`src/rtl/uart_rx.sv`:
```
// 8N1 serial receiver: 16x oversampling with its own baud tick generator.
// Emits each good byte with a one-cycle done strobe, and a one-cycle frame-error strobe when the stop bit is low.
module uart_rx #(
  parameter int N_BITS       = 8,
  parameter int BAUD_DIVISOR = 163,
  parameter int N_BITS_DIV   = 8,
  parameter int N_OVERSAMPLE = 16,
  parameter int N_STOP_TICKS = 16
) (
  input  logic              i_clock,
  input  logic              i_reset,
  input  logic              i_rx,
  output logic [N_BITS-1:0] o_rx_data,
  output logic              o_rx_done,
  output logic              o_frame_error,
  output logic              o_busy
);

  localparam int NB_STATE = 2;
  localparam int NB_S     = $clog2(N_OVERSAMPLE);
  localparam int NB_N     = $clog2(N_BITS);

  localparam logic [N_BITS_DIV-1:0] TICK_LAST = N_BITS_DIV'(BAUD_DIVISOR - 1);
  localparam logic [NB_S-1:0]       S_MID     = NB_S'(N_OVERSAMPLE / 2 - 1);
  localparam logic [NB_S-1:0]       S_LAST    = NB_S'(N_OVERSAMPLE - 1);
  localparam logic [NB_S-1:0]       S_STOP    = NB_S'(N_STOP_TICKS - 1);
  localparam logic [NB_N-1:0]       N_LAST    = NB_N'(N_BITS - 1);

  typedef enum logic [NB_STATE-1:0] {
    IDLE  = 2'd0,
    START = 2'd1,
    DATA  = 2'd2,
    STOP  = 2'd3
  } state_t;

  state_t                  state_q, state_d;
  logic                    rx_meta_q, rx_s_q;
  logic [N_BITS_DIV-1:0]   tick_cnt_q, tick_cnt_d;
  logic [NB_S-1:0]         s_q, s_d;
  logic [NB_N-1:0]         n_q, n_d;
  logic [N_BITS-1:0]       shift_q, shift_d;
  logic [N_BITS-1:0]       data_q, data_d;
  logic                    done_q, done_d;
  logic                    ferr_q, ferr_d;
  logic                    tick;

  // Free-running divider; the tick is shared by all states so the FSM never sees a skipped or doubled tick.
  assign tick       = (tick_cnt_q == TICK_LAST);
  assign tick_cnt_d = tick ? '0 : tick_cnt_q + N_BITS_DIV'(1);

  always_comb begin
    state_d = state_q;
    s_d     = s_q;
    n_d     = n_q;
    shift_d = shift_q;
    data_d  = data_q;
    done_d  = 1'b0;
    ferr_d  = 1'b0;
    case (state_q)
      IDLE: begin
        if (!rx_s_q) begin
          state_d = START;
          s_d     = '0;
        end
      end
      START: begin
        if (tick) begin
          if (s_q == S_MID) begin
            if (!rx_s_q) begin
              state_d = DATA;
              s_d     = '0;
              n_d     = '0;
            end else begin
              state_d = IDLE;
            end
          end else begin
            s_d = s_q + NB_S'(1);
          end
        end
      end
      DATA: begin
        if (tick) begin
          if (s_q == S_LAST) begin
            shift_d = {rx_s_q, shift_q[N_BITS-1:1]};
            s_d     = '0;
            if (n_q == N_LAST) begin
              state_d = STOP;
            end else begin
              n_d = n_q + NB_N'(1);
            end
          end else begin
            s_d = s_q + NB_S'(1);
          end
        end
      end
      STOP: begin
        // Leaving at mid stop bit leaves half a bit to catch a back-to-back start edge.
        if (tick) begin
          if (s_q == S_STOP) begin
            state_d = IDLE;
            if (rx_s_q) begin
              data_d = shift_q;
              done_d = 1'b1;
            end else begin
              ferr_d = 1'b1;
            end
          end else begin
            s_d = s_q + NB_S'(1);
          end
        end
      end
      default: state_d = IDLE;
    endcase
  end

  always_ff @(posedge i_clock or posedge i_reset) begin
    if (i_reset) begin
      state_q    <= IDLE;
      rx_meta_q  <= 1'b1;
      rx_s_q     <= 1'b1;
      tick_cnt_q <= '0;
      s_q        <= '0;
      n_q        <= '0;
      shift_q    <= '0;
      data_q     <= '0;
      done_q     <= 1'b0;
      ferr_q     <= 1'b0;
    end else begin
      state_q    <= state_d;
      rx_meta_q  <= i_rx;
      rx_s_q     <= rx_meta_q;
      tick_cnt_q <= tick_cnt_d;
      s_q        <= s_d;
      n_q        <= n_d;
      shift_q    <= shift_d;
      data_q     <= data_d;
      done_q     <= done_d;
      ferr_q     <= ferr_d;
    end
  end

  assign o_rx_data     = data_q;
  assign o_rx_done     = done_q;
  assign o_frame_error = ferr_q;
  assign o_busy        = (state_q != IDLE);

endmodule

```
`config.mk`:
```
export PLATFORM = ihp-sg13g2
export DESIGN_NAME = uart_rx
export DESIGN_NICKNAME = d
export VERILOG_FILES = /design/src/rtl/uart_rx.sv
export SDC_FILE = /design/constraint.sdc
export NUM_CORES = 1
export LEC_CHECK = 0
export ABC_AREA = 1
export BUFFER_PORTS_ARGS = -buffer_cell sg13g2_buf_2
export CORE_UTILIZATION = 58
export DETAILED_ROUTE_END_ITERATION = 10
export PLACE_DENSITY_LB_ADDON = 0.3
export SLEW_MARGIN = 20
export SYNTH_ARGS = -nofsm -noshare
export SYNTH_HDL_FRONTEND = slang
export SYNTH_SLANG_ARGS = --single-unit
```
`constraint.sdc`:
```
create_clock -name i_clock -period 1.1 [get_ports i_clock]
set_input_delay 0.165 -clock i_clock [delete_from_list [all_inputs] [get_ports i_clock]]
set_output_delay 0.165 -clock i_clock [all_outputs]
set_load 0.02 [all_outputs]
```
# Word-level counts from Yosys, hierarchy flattened
# Index checks and enable logic that the tools add are counted.
op_classes:
  n_addsub: 3
  n_eq_ne: 18
  mux: 34
  n_reduce_logical: 8
op_table:
  columns: ["cell", "count"]
  rows:
  - ["$mux W4", 7]
  - ["$ne A2 B2 Y1 const B", 11]
  - ["$mux W2", 9]
  - ["$mux W3", 6]
  - ["$pmux W4 S4", 1]
  - ["$add A8 B1 Y8 const B", 1]
  - ["$eq A8 B8 Y1 const B", 1]
  - ["$mux W1", 8]
  - ["$mux W8", 1]
  - ["$pmux W2 S4", 1]
  - ["$reduce_and A4 Y1", 2]
  - ["$reduce_and A8 Y1", 1]
  - ["$reduce_and A7 Y1", 1]
  - ["$pmux W3 S2", 1]
  - ["$add A4 B1 Y4 const B", 1]
  - ["$eq A2 B2 Y1 const B", 2]
  - ["$eq A4 B3 Y1 const B", 1]
  - ["$eq A4 B4 Y1 const B", 1]
  - ["$reduce_bool A2 Y1", 2]
  - ["$add A3 B1 Y3 const B", 1]
  - ["$eq A3 B3 Y1 const B", 1]
  - ["$reduce_and A3 Y1", 1]
  - ["$eq A2 B1 Y1 const B", 1]
  - ["$logic_not A2 Y1", 1]
totals:
  reg_bits: 37
  input_bits: 3
  out_inout_bits: 11
  elab_cells: 73

# Depth between registers and ports, before layout
# Gate-level depths: netlist of run 1.
logic_depth:
  depth_word: 5
  depth_mapped: 9
  ltp_nobuf: 9

# Worst setup path before layout of run 1
# OpenSTA, ideal clock, no wires.
synth_path:
  path_type: "register to register"
  from: "register tick_cnt_q[1]"
  to: "register data_q[7] (netlist: o_rx_data[7])"
  setup_time_ps: 122
  arrival_time_ps: 809
  t_required_ps: 978
  slack_ps: 169
  path_stages_with_launch: 9
  period_less_slack_ps: 931
  path_cell_list: "dfrbpq_1 > nor2b_2 > nand2b_2 > nor2_2 > nand3_1 > buf_4 > buf_16 > nand2_1 > o21ai_1"
synth_via:
  elab_chain_len: 2
synth_rtl:
  columns: ["element", "line_no", "rtl"]
  rows:
  - ["start, declared", "38", "logic [N_BITS_DIV-1:0] tick_cnt_q, tick_cnt_d;"]
  - ["start signal, assigned", "132", "tick_cnt_q <= tick_cnt_d;"]
  - ["$eq A8 B8 Y1", "48", "assign tick = (tick_cnt_q == TICK_LAST);"]
  - ["$reduce_and A4 Y1 (no line)", null, null]
  - ["end signal, assigned", "136", "data_q <= data_d;"]
  - ["end, declared", "42", "logic [N_BITS-1:0] data_q, data_d;"]
# No other way between the ends.
# A chain may end at the register's enable or synchronous reset.

# Final worst setup path of run 1
layout_path:
  from: "register s_q[2]"
  to: "register state_q[0]"
layout_via:
  elab_chain_len: 3
  elab_cells_between_ends: 6
  cone_classes: "eq/ne: 5; reduce/logical: 1"
layout_rtl:
  columns: ["element", "line_no", "rtl"]
  rows:
  - ["start, declared", "39", "logic [NB_S-1:0] s_q, s_d;"]
  - ["start signal, assigned", "122", "s_q <= '0;"]
  - ["start signal, assigned", "133", "s_q <= s_d;"]
  - ["$eq A4 B4 Y1 or $eq A4 B3 Y1 (tied branches)", "83, 99, 68", null]
  - ["$ne A2 B2 Y1 (no line)", null, null]
  - ["$reduce_and A8 Y1 (no line) (*)", null, null]
  - ["end signal, assigned", "129", "state_q <= state_d;"]
  - ["end, declared", "36", "state_t state_q, state_d;"]
# Mark *: on every way between the ends. The rest lies on a longest branch, timed or not.

==> results.yml, run 1 <==
sta:
  fin_crit_ns: 1.11
  final.period_utilization: 1.01
  relSlewSlack: 0.930
  final-hold-violation-count: 0
  worst_pin_slew_ns: 0.177
  setup_tns_final_ns: -0.0121
  timing.final.setup_violations: 2
  fmax_mhz: 904
  number_of_max_fanout_violations_in_the_final_report: 0
  setup_slack_ns: -0.00648
  slew_viol_final: 0
  grt_setup_unrepaired: "yes"
  setup_skew_after_layout_ns: 0.00693
detailed_routing:
  routedWlPerCell_um: 19.4
  drt_first_pass_iters: 4
  post_route_wl_mm: 4.57
  drtIter0Drc: 110
  drt.antenna.violating_nets: 0
  drc: 0
  routed_via_density: 5.58
  routed-via-count: 1312
global_routing:
  grt_start_max_net_pins: 9
  grt_antenna_before_repair: 0
  grt_pass1_wl_mm: 7.44
  grt_pass1_vias: 1287
  grt_remaining_overflow: 0
  globalRouteTotalUtil: 0.0557
logic_synthesis:
  synth.lib_cells_used.distinct: 23
  syn_nets: 198
  synth.cell_area_sq_mm: 0.00318
  synthesis.instances: 195
  synth_area_per_cell_sq_um: 16.3
  postSynthRegisterBits: 37
  yosysSeqAreaShare: 0.570
  number_of_synthesis_warnings: 1
worst_setup_path:
  timing.setup.critical_path_class: "reg -> reg"
  reg2reg_from: "s_q[2]"
  cp_slowest_stage_delay_ns: 0.20
  timing.critical_path.required_ns: 1.21
  critical_path.max_fanout: 4
  critPathCaptureType: "flop"
  cp_slowest_cell: "sg13g2_dfrbpq_2"
  path_cells: "nand2_2 > nor2_2 > nand2_2 > buf_1 > buf_1 > buf_1 > a22oi_1 > nand2_1 > nand2_1 > nand2_1"
  rr_worst_depth: 10
  r2r_setup_slack_ns: -0.006
  startpoint_type: "flop"
  critPathArrivalTime_ns: 1.21
  r2r_end: "state_q[0]"
floorplanning:
  core_area_sq_mm: 0.00527
  die_y_um: 109
  boundaryPins: 14
  fp.dieW_um: 109
  design.die.area_sq_mm: 0.0119
  n_tap_cell: 0
  placement_rows: 19
  starting_density_of_the_core: 0.603
outcome:
  failed_checks: "setup timing"
  status: "finished, violations left"
cells_and_area:
  final_cell_mix: "sg13g2_nand2_1 (49), sg13g2_dfrbpq_1 (29), sg13g2_inv_1 (22), sg13g2_o21ai_1 (21), sg13g2_buf_2 (21)"
  layout-drive-gt1-share: 0.260
  antenna_cells_inserted: 0
  final_common_cell: "sg13g2_nand2_1"
  final_nets: 237
  finish.utilization: 0.673
  syn_to_final_growth_pct: 11.6
  final_cell_area_sq_mm: 0.00355
place:
  globalplace.congestion: 0.455
  hpwlAfterDp_mm: 3.41
  post-place-ws_ns: 0.00313
  placedInstanceArea_sq_mm: 0.00330
  port-buffer-count: 13
clocking:
  cts.sink_count: 37
  cts_tree: "built"
  root_buffer: "sg13g2_buf_4"
  cts.htree.levels: 3
  clock_path_buffers: 2
  path_clk_slew_ns: 0.04
  cts_buffers: 9
  insertion_delay_ns: 0.22
power:
  report.power.total_w: 0.00325
  pwr_density_cell_mw_per_mm2: 916
  cellLeakagePower_nw: 128
  vdd_drop_max_mv: 10.6
job:
  maxCapViolations: 0
hold_path:
  timing.hold.worst_endpoint: "rx_meta_q"
  hp-start: "i_rx"
  min-delay-path-class: "in -> reg"
  timing.hold.worst_path_depth: 2
-- final cells by class --
| cell class | instances | area [sq um] |
|---|---|---|
| sequential | 37 | 1830 |
| fill | 254 | 1730 |
| multi-input combinational | 132 | 1160 |
| timing repair buffer | 32 | 287 |
| clock buffer | 9 | 131 |
| clock inverter | 3 | 16.3 |
| inverter | 22 | 125 |
-- routing by layer --
layer / track usage / vias up / wire, um
Metal5: 0 / - / 0
Metal4: 0 / 0 / 58
Metal3: 0.0829 / 12 / 1830
Metal2: 0.149 / 576 / 2680
Metal1: - / 724 / -
-- cells in the mapped netlist, drive strengths merged --
cell type,instances,area (sq um)
nor2,21,167
a22oi,1,10.8
nor3,3,27.2
inv,22,125
xor2,1,14.5
nand3,8,72.6
xnor2,4,58.1
a21oi,5,45.4
o21ai,21,191
buf,4,98.0
nand2b,2,23.6
dfrbpq,37,1810
nand4,3,32.7
nand2,56,425
and2,1,9.07
nor2b,6,68.9
-- registers in the layout, indices dropped and copies added (netlist names) --
| signal | cells |
|---|---|
| rx_s_q | 1 |
| o_rx_done | 1 |
| o_rx_data | 8 |
| s_q | 4 |
| shift_q | 8 |
| tick_cnt_q | 8 |
| state_q | 2 |
| n_q | 3 |
| o_frame_error | 1 |
| rx_meta_q | 1 |
-- stage by stage --
stage,instances,hold slack (ns)
after global placement,214,0.186
after detailed placement,214,0.189
after CTS,226,0.0527
after global routing,235,0.0387
after floorplan,195,0.184
final,235,0.0604
-- how the worst max path moves through the flow --
stage	startpoint	endpoint	slack [ns]	depth (start not counted)
2_1_floorplan	i_reset	n_q[0]	0.08	1
3_3_place_gp	s_q[0]	o_rx_data[5]	0.05	7
3_5_place_dp	s_q[0]	o_rx_data[6]	0.003	7
4_1_cts	s_q[0]	o_rx_data[0]	0.001	7
5_1_grt	s_q[2]	state_q[1]	-0.11	10
6_report	s_q[2]	state_q[0]	-0.006	10
-- cell families (layout without fill, tap and decap cells) --
| kind of cell | after synthesis | in the layout | synth area share |
|---|---|---|---|
| flops | 37 | 37 | 0.570 |
| xor+xnor | 5 | 5 | 0.0228 |
| compound gates | 27 | 27 | 0.0776 |
| simple gates | 100 | 100 | 0.260 |
| buf+inv | 26 | 66 | 0.0702 |
-- timing repair --
| action | CTS | global route |
|---|---|---|
| hold buffers | 0 | 0 |
| resized for setup | 1 | 15 |
| pin swaps | 0 | 6 |
| endpoints found under the hold margin | 0 | 0 |
| endpoints found under the setup margin | 4 | 24 |
| setup buffers | 0 | 9 |
-- worst max-delay path: cells and delay by family, from the launching register on --
kind | cells | cell delay, ns
buf+inv | 3 | 0.22
flops | 1 | 0.20
simple gates | 6 | 0.43
compound gates | 1 | 0.13
-- report_power, final --
group	internal (W)	switching [W]
Clock	0.000308	0.000295
Sequential	0.00198	0.0000795
Combinational	0.000220	0.000365
Total	0.00251	0.000740
No activity file was read; power rests on OpenSTA's default activity.
==> run 2: changes to the inputs <==
Settings changed: HOLD_SLACK_MARGIN set to 0.1.
==> run 2 against run 1 <==
Against the previous run: the run still ends with setup timing unresolved; sequential share of layout area down 0.24 points; largest power group unchanged; total power about the same; critical path depth unchanged; fmax is essentially flat; critical path type unchanged; clock skew hardly changed; register-to-register slack hardly changed.
==> results.yml, run 2 (same netlist as run 1, synthesis figures left out) <==
outcome:
  failed_checks: "setup timing"
  status: "finished, violations left"
detailed_routing:
  drtIter0Drc: 108
  drt.antenna.violating_nets: 0
  routedWlPerCell_um: 19.4
  drt_first_pass_iters: 4
  post_route_wl_mm: 4.58
  routed_via_density: 5.58
  routed-via-count: 1317
  drc: 0
clocking:
  cts_tree: "built"
  root_buffer: "sg13g2_buf_4"
  clock_path_buffers: 2
  path_clk_slew_ns: 0.04
  insertion_delay_ns: 0.22
  cts_buffers: 9
  cts.sink_count: 37
  cts.htree.levels: 3
power:
  sw_frac_of_total: 0.227
  pwr-share-clk: 0.185
  cellLeakagePower_nw: 127
  power_frac_seq: 0.634
  cell_internal_pwr_w: 0.00251
  vdd_drop_max_mv: 10.5
  power.switching_w: 0.000740
  pwr_density_cell_mw_per_mm2: 913
  combinationalPowerShare: 0.181
floorplanning:
  placement_rows: 19
  n_tap_cell: 0
  fp.dieW_um: 109
  starting_density_of_the_core: 0.603
  design.die.area_sq_mm: 0.0119
  boundaryPins: 14
  core_area_sq_mm: 0.00527
  die_y_um: 109
worst_setup_path:
  critical_path.max_fanout: 4
  timing.setup.critical_path_class: "reg -> reg"
  reg2reg_from: "s_q[2]"
  critPathCaptureType: "flop"
  cp_slowest_stage_delay_ns: 0.20
  r2r_setup_slack_ns: -0.007
  path_cells: "nand2_2 > nor2_2 > nand2_2 > buf_1 > buf_1 > buf_1 > a22oi_1 > nand2_1 > nand2_1 > nand2_1"
  timing.critical_path.required_ns: 1.21
  startpoint_type: "flop"
  rr_worst_depth: 10
  cp_slowest_cell: "sg13g2_dfrbpq_2"
  r2r_end: "state_q[0]"
  critPathArrivalTime_ns: 1.21
hold_path:
  timing.hold.worst_path_depth: 0
  hp-start: "rx_meta_q"
  min-delay-path-class: "reg -> reg"
  timing.hold.worst_endpoint: "rx_s_q"
place:
  hpwlAfterDp_mm: 3.41
  globalplace.congestion: 0.455
  port-buffer-count: 13
  placedInstanceArea_sq_mm: 0.00330
cells_and_area:
  finish.utilization: 0.676
  final_common_cell: "sg13g2_nand2_1"
  antenna_cells_inserted: 0
  final_cell_area_sq_mm: 0.00357
  syn_to_final_growth_pct: 12.1
  layout-drive-gt1-share: 0.258
  n_fill_cell: 253
  final_nets: 238
  final_cell_mix: "sg13g2_nand2_1 (49), sg13g2_dfrbpq_1 (29), sg13g2_inv_1 (22), sg13g2_o21ai_1 (21), sg13g2_buf_2 (21)"
sta:
  number_of_max_fanout_violations_in_the_final_report: 0
  setup_skew_after_layout_ns: 0.00690
  final-hold-violation-count: 0
  fin_crit_ns: 1.11
  fmax_mhz: 903
  worst_pin_slew_ns: 0.177
  relSlewSlack: 0.930
  slew_viol_final: 0
  setup_slack_ns: -0.00704
  setup_tns_final_ns: -0.0132
  grt_setup_unrepaired: "yes"
  final.period_utilization: 1.01
  timing.final.setup_violations: 2
job:
  maxCapViolations: 0
global_routing:
  grt_pass1_vias: 1291
  grt_antenna_before_repair: 0
  globalRouteTotalUtil: 0.0556
  grt_start_max_net_pins: 9
  grt_remaining_overflow: 0
  grt_pass1_wl_mm: 7.43
## run 2: timing repair
| action | CTS | global route |
|---|---|---|
| endpoints found under the hold margin | 1 | 0 |
| gates resized for setup | 1 | 15 |
| hold buffers | 1 | 0 |
| endpoints found under the setup margin | 4 | 24 |
| pin swaps | 0 | 6 |
| setup buffers | 0 | 9 |
## run 2: through the flow
step | hold slack (ns) | worst slack (ns) | total power, W | instances
2_1_floorplan | 0.184 | 0.0841 | 0.00249 | 195
3_3_place_gp | 0.186 | 0.0525 | 0.00260 | 214
3_5_place_dp | 0.189 | 0.00313 | 0.00263 | 214
4_1_cts | 0.200 | 0.00108 | 0.00323 | 227
5_1_grt | 0.204 | -0.111 | 0.00340 | 236
6_report | 0.199 | -0.00704 | 0.00325 | 236
## run 2: power by group through the flow
| stage | registers (W) | clock network [W] | logic, W |
|---|---|---|---|
| after floorplan | 0.00205 | 0 | 0.000439 |
| after global placement | 0.00207 | 0 | 0.000529 |
| after detailed placement | 0.00208 | 0 | 0.000556 |
| after CTS | 0.00205 | 0.000620 | 0.000559 |
| after global routing | 0.00207 | 0.000666 | 0.000664 |
| final | 0.00206 | 0.000602 | 0.000588 |
## run 2: layout make-up
cell class,instances,area [sq um],share of cell area
timing repair buffer,33,303,0.0850
clock buffer,9,131,0.0366
sequential,37,1830,0.512
clock inverter,3,16.3,0.00458
multi-input combinational,132,1160,0.326
inverter,22,125,0.0351
## run 2: per-layer routing
metal | track usage | wire length [um] | part of all wire | up-vias
Metal1 | - | - | - | 727
Metal5 | 0 | 0 | 0 | -
Metal4 | 0 | 42 | 0.0092 | 0
Metal3 | 0.0826 | 1820 | 0.40 | 12
Metal2 | 0.149 | 2710 | 0.59 | 578
## run 2: critical path, delay by kind of cell, from the launching register on
| kind | cells | cell delay, ns |
|---|---|---|
| AND/OR/NAND/NOR | 6 | 0.43 |
| buffers and inverters | 3 | 0.22 |
| flip-flops | 1 | 0.20 |
| AO/OA/AOI/OAI | 1 | 0.13 |
## run 2: worst max path at each step
stage | from | cells after the start | slack (ns) | to
floorplan | i_reset | 1 | 0.08 | n_q[0]
global placement | s_q[0] | 7 | 0.05 | o_rx_data[5]
detailed placement | s_q[0] | 7 | 0.003 | o_rx_data[6]
CTS | s_q[0] | 7 | 0.001 | o_rx_data[0]
global route | s_q[2] | 10 | -0.11 | state_q[1]
finish | s_q[2] | 10 | -0.007 | state_q[0]
==> run 3: changes to the inputs <==
Settings changed: PLACE_DENSITY set to 0.8, PLACE_DENSITY_LB_ADDON 0.3 to not set.
==> run 3 against run 2 <==
Against the previous run: the run now ends clean; sequential cell count unchanged; global-route usage up 0.38 points; highest routed layer unchanged; cell count down 2.1%; sequential power about the same; die area unchanged; wire length up 4.5%; total power up 0.51%; critical path type unchanged.
==> results.yml, run 3 (same netlist as run 1, synthesis figures left out) <==
worst_setup_path:
  timing.critical_path.required_ns: 1.19
  critPathCaptureType: "flop"
  path_cells: "nand2_2 > nor2_2 > nand2_2 > nor2_2 > nand3_1 > buf_2 > o21ai_1"
  timing.critical_path.depth: 7
  top_family_by_delay_on_critical_path: "simple AND/OR/NAND/NOR gates"
  critPathArrivalTime_ns: 1.12
  rr_worst_depth: 7
  timing.setup.critical_path_class: "reg -> reg"
  r2r_setup_slack_ns: 0.07
  timing.critical_path.buf_inv: 1
  cp_slowest_stage_delay_ns: 0.20
  critical_path.max_fanout: 7
  cp_slowest_cell: "sg13g2_dfrbpq_2"
  startpoint_type: "flop"
cells_and_area:
  multi_input_comb_area_sq_mm: 0.00116
  n_fill_cell: 260
  final_cell_mix: "sg13g2_nand2_1 (50), sg13g2_dfrbpq_1 (30), sg13g2_inv_1 (22), sg13g2_o21ai_1 (21)"
  antenna_cells_inserted: 0
  syn_to_final_growth_pct: 11.6
  layout-drive-gt1-share: 0.251
  final_common_cell: "sg13g2_nand2_1"
  finish.utilization: 0.673
  ff_latch_area_sq_mm: 0.00183
  final_nets: 233
detailed_routing:
  wl_metal2_mm: 2.80
  routed_via_density: 5.83
  drtIter0Drc: 136
  wire_length_on_metal4_um: 107
  routed-via-count: 1347
  wl_metal3_mm: 1.87
  drc: 0
  post_route_wl_mm: 4.78
  drt.antenna.violating_nets: 0
  routedWlPerCell_um: 20.7
  drt_first_pass_iters: 4
floorplanning:
  boundaryPins: 14
  n_tap_cell: 0
  placement_rows: 19
  fp.dieW_um: 109
  core_area_sq_mm: 0.00527
  die_y_um: 109
  design.die.area_sq_mm: 0.0119
  starting_density_of_the_core: 0.603
global_routing:
  grt_remaining_overflow: 0
  grt_start_max_net_pins: 9
  grt_pass1_wl_mm: 7.88
  globalRouteTotalUtil: 0.0594
  grt_pass1_vias: 1341
  grt_antenna_before_repair: 0
sta:
  fin_crit_ns: 1.03
  number_of_max_fanout_violations_in_the_final_report: 0
  final-hold-violation-count: 0
  setup_skew_after_layout_ns: 0.00257
  setup_tns_final_ns: 0
  setup_slack_ns: 0.0662
  relSlewSlack: 0.907
  worst_pin_slew_ns: 0.234
  grt_setup_unrepaired: "yes"
  slew_viol_final: 0
  final.period_utilization: 0.940
  timing.final.setup_violations: 0
  fmax_mhz: 967
power:
  vdd_drop_max_mv: 7.99
  pwr_density_cell_mw_per_mm2: 922
  cellLeakagePower_nw: 125
clocking:
  clock_path_buffers: 2
  cts_buffers: 9
  cts.htree.levels: 3
  root_buffer: "sg13g2_buf_4"
  cts_tree: "built"
  cts.sink_count: 37
  insertion_delay_ns: 0.22
  path_clk_slew_ns: 0.04
place:
  hpwlAfterDp_mm: 3.45
  port-buffer-count: 13
  globalplace.congestion: 0.454
  post-place-ws_ns: 0.00962
outcome:
  status: "finished, final reports clean"
hold_path:
  timing.hold.worst_path_depth: 0
  min-delay-path-class: "reg -> reg"
job:
  maxCapViolations: 0
run 3: cell count changes in the layout (fill, tap and decap cells not counted), sizes merged:
cell and change:
buf -5
run 3: final timing paths:
check,endpoint,startpoint
max reg2reg,o_rx_data[7],s_q[2]
max in group asynchronous,rx_s_q,i_reset
min,rx_s_q,rx_meta_q
max,o_rx_data[7],s_q[2]
min in group asynchronous,n_q[0],i_reset
min reg2reg,rx_s_q,rx_meta_q
run 3: per-stage QoR:
step                cells  hold WS [ns]  total power (W)  area (sq um)
CTS                   228         0.201          0.00325          3490
detailed placement    215         0.190          0.00263          3320
global placement      215         0.189          0.00260          3320
floorplan             195         0.184          0.00249          3180
finish                231         0.201          0.00327          3550
global route          231         0.209          0.00343          3550
run 3: layout make-up:
type | count | area share
Clock buffer | 9 | 0.0368
Multi-Input combinational cell | 132 | 0.327
Timing Repair Buffer | 28 | 0.0823
Inverter | 22 | 0.0353
Clock inverter | 3 | 0.00460
Sequential cell | 37 | 0.514
run 3: where the power goes:
group	internal, W	switching (W)
Clock	0.000308	0.000304
Combinational	0.000224	0.000353
Sequential	0.00199	0.0000928
Total	0.00252	0.000750
run 3: timing repair:
| item | CTS | global route |
|---|---|---|
| hold buffers | 1 | 0 |
| setup buffers | 0 | 3 |
| setup endpoints to repair | 3 | 22 |
| gates resized for setup | 1 | 16 |
| pin swaps | 0 | 4 |
| hold endpoints to repair | 1 | 0 |
run 3: layer usage:
layer,track usage,part of all wire
Metal5,0,0
Metal4,0,0.022
Metal3,0.0829,0.39
Metal2,0.167,0.59
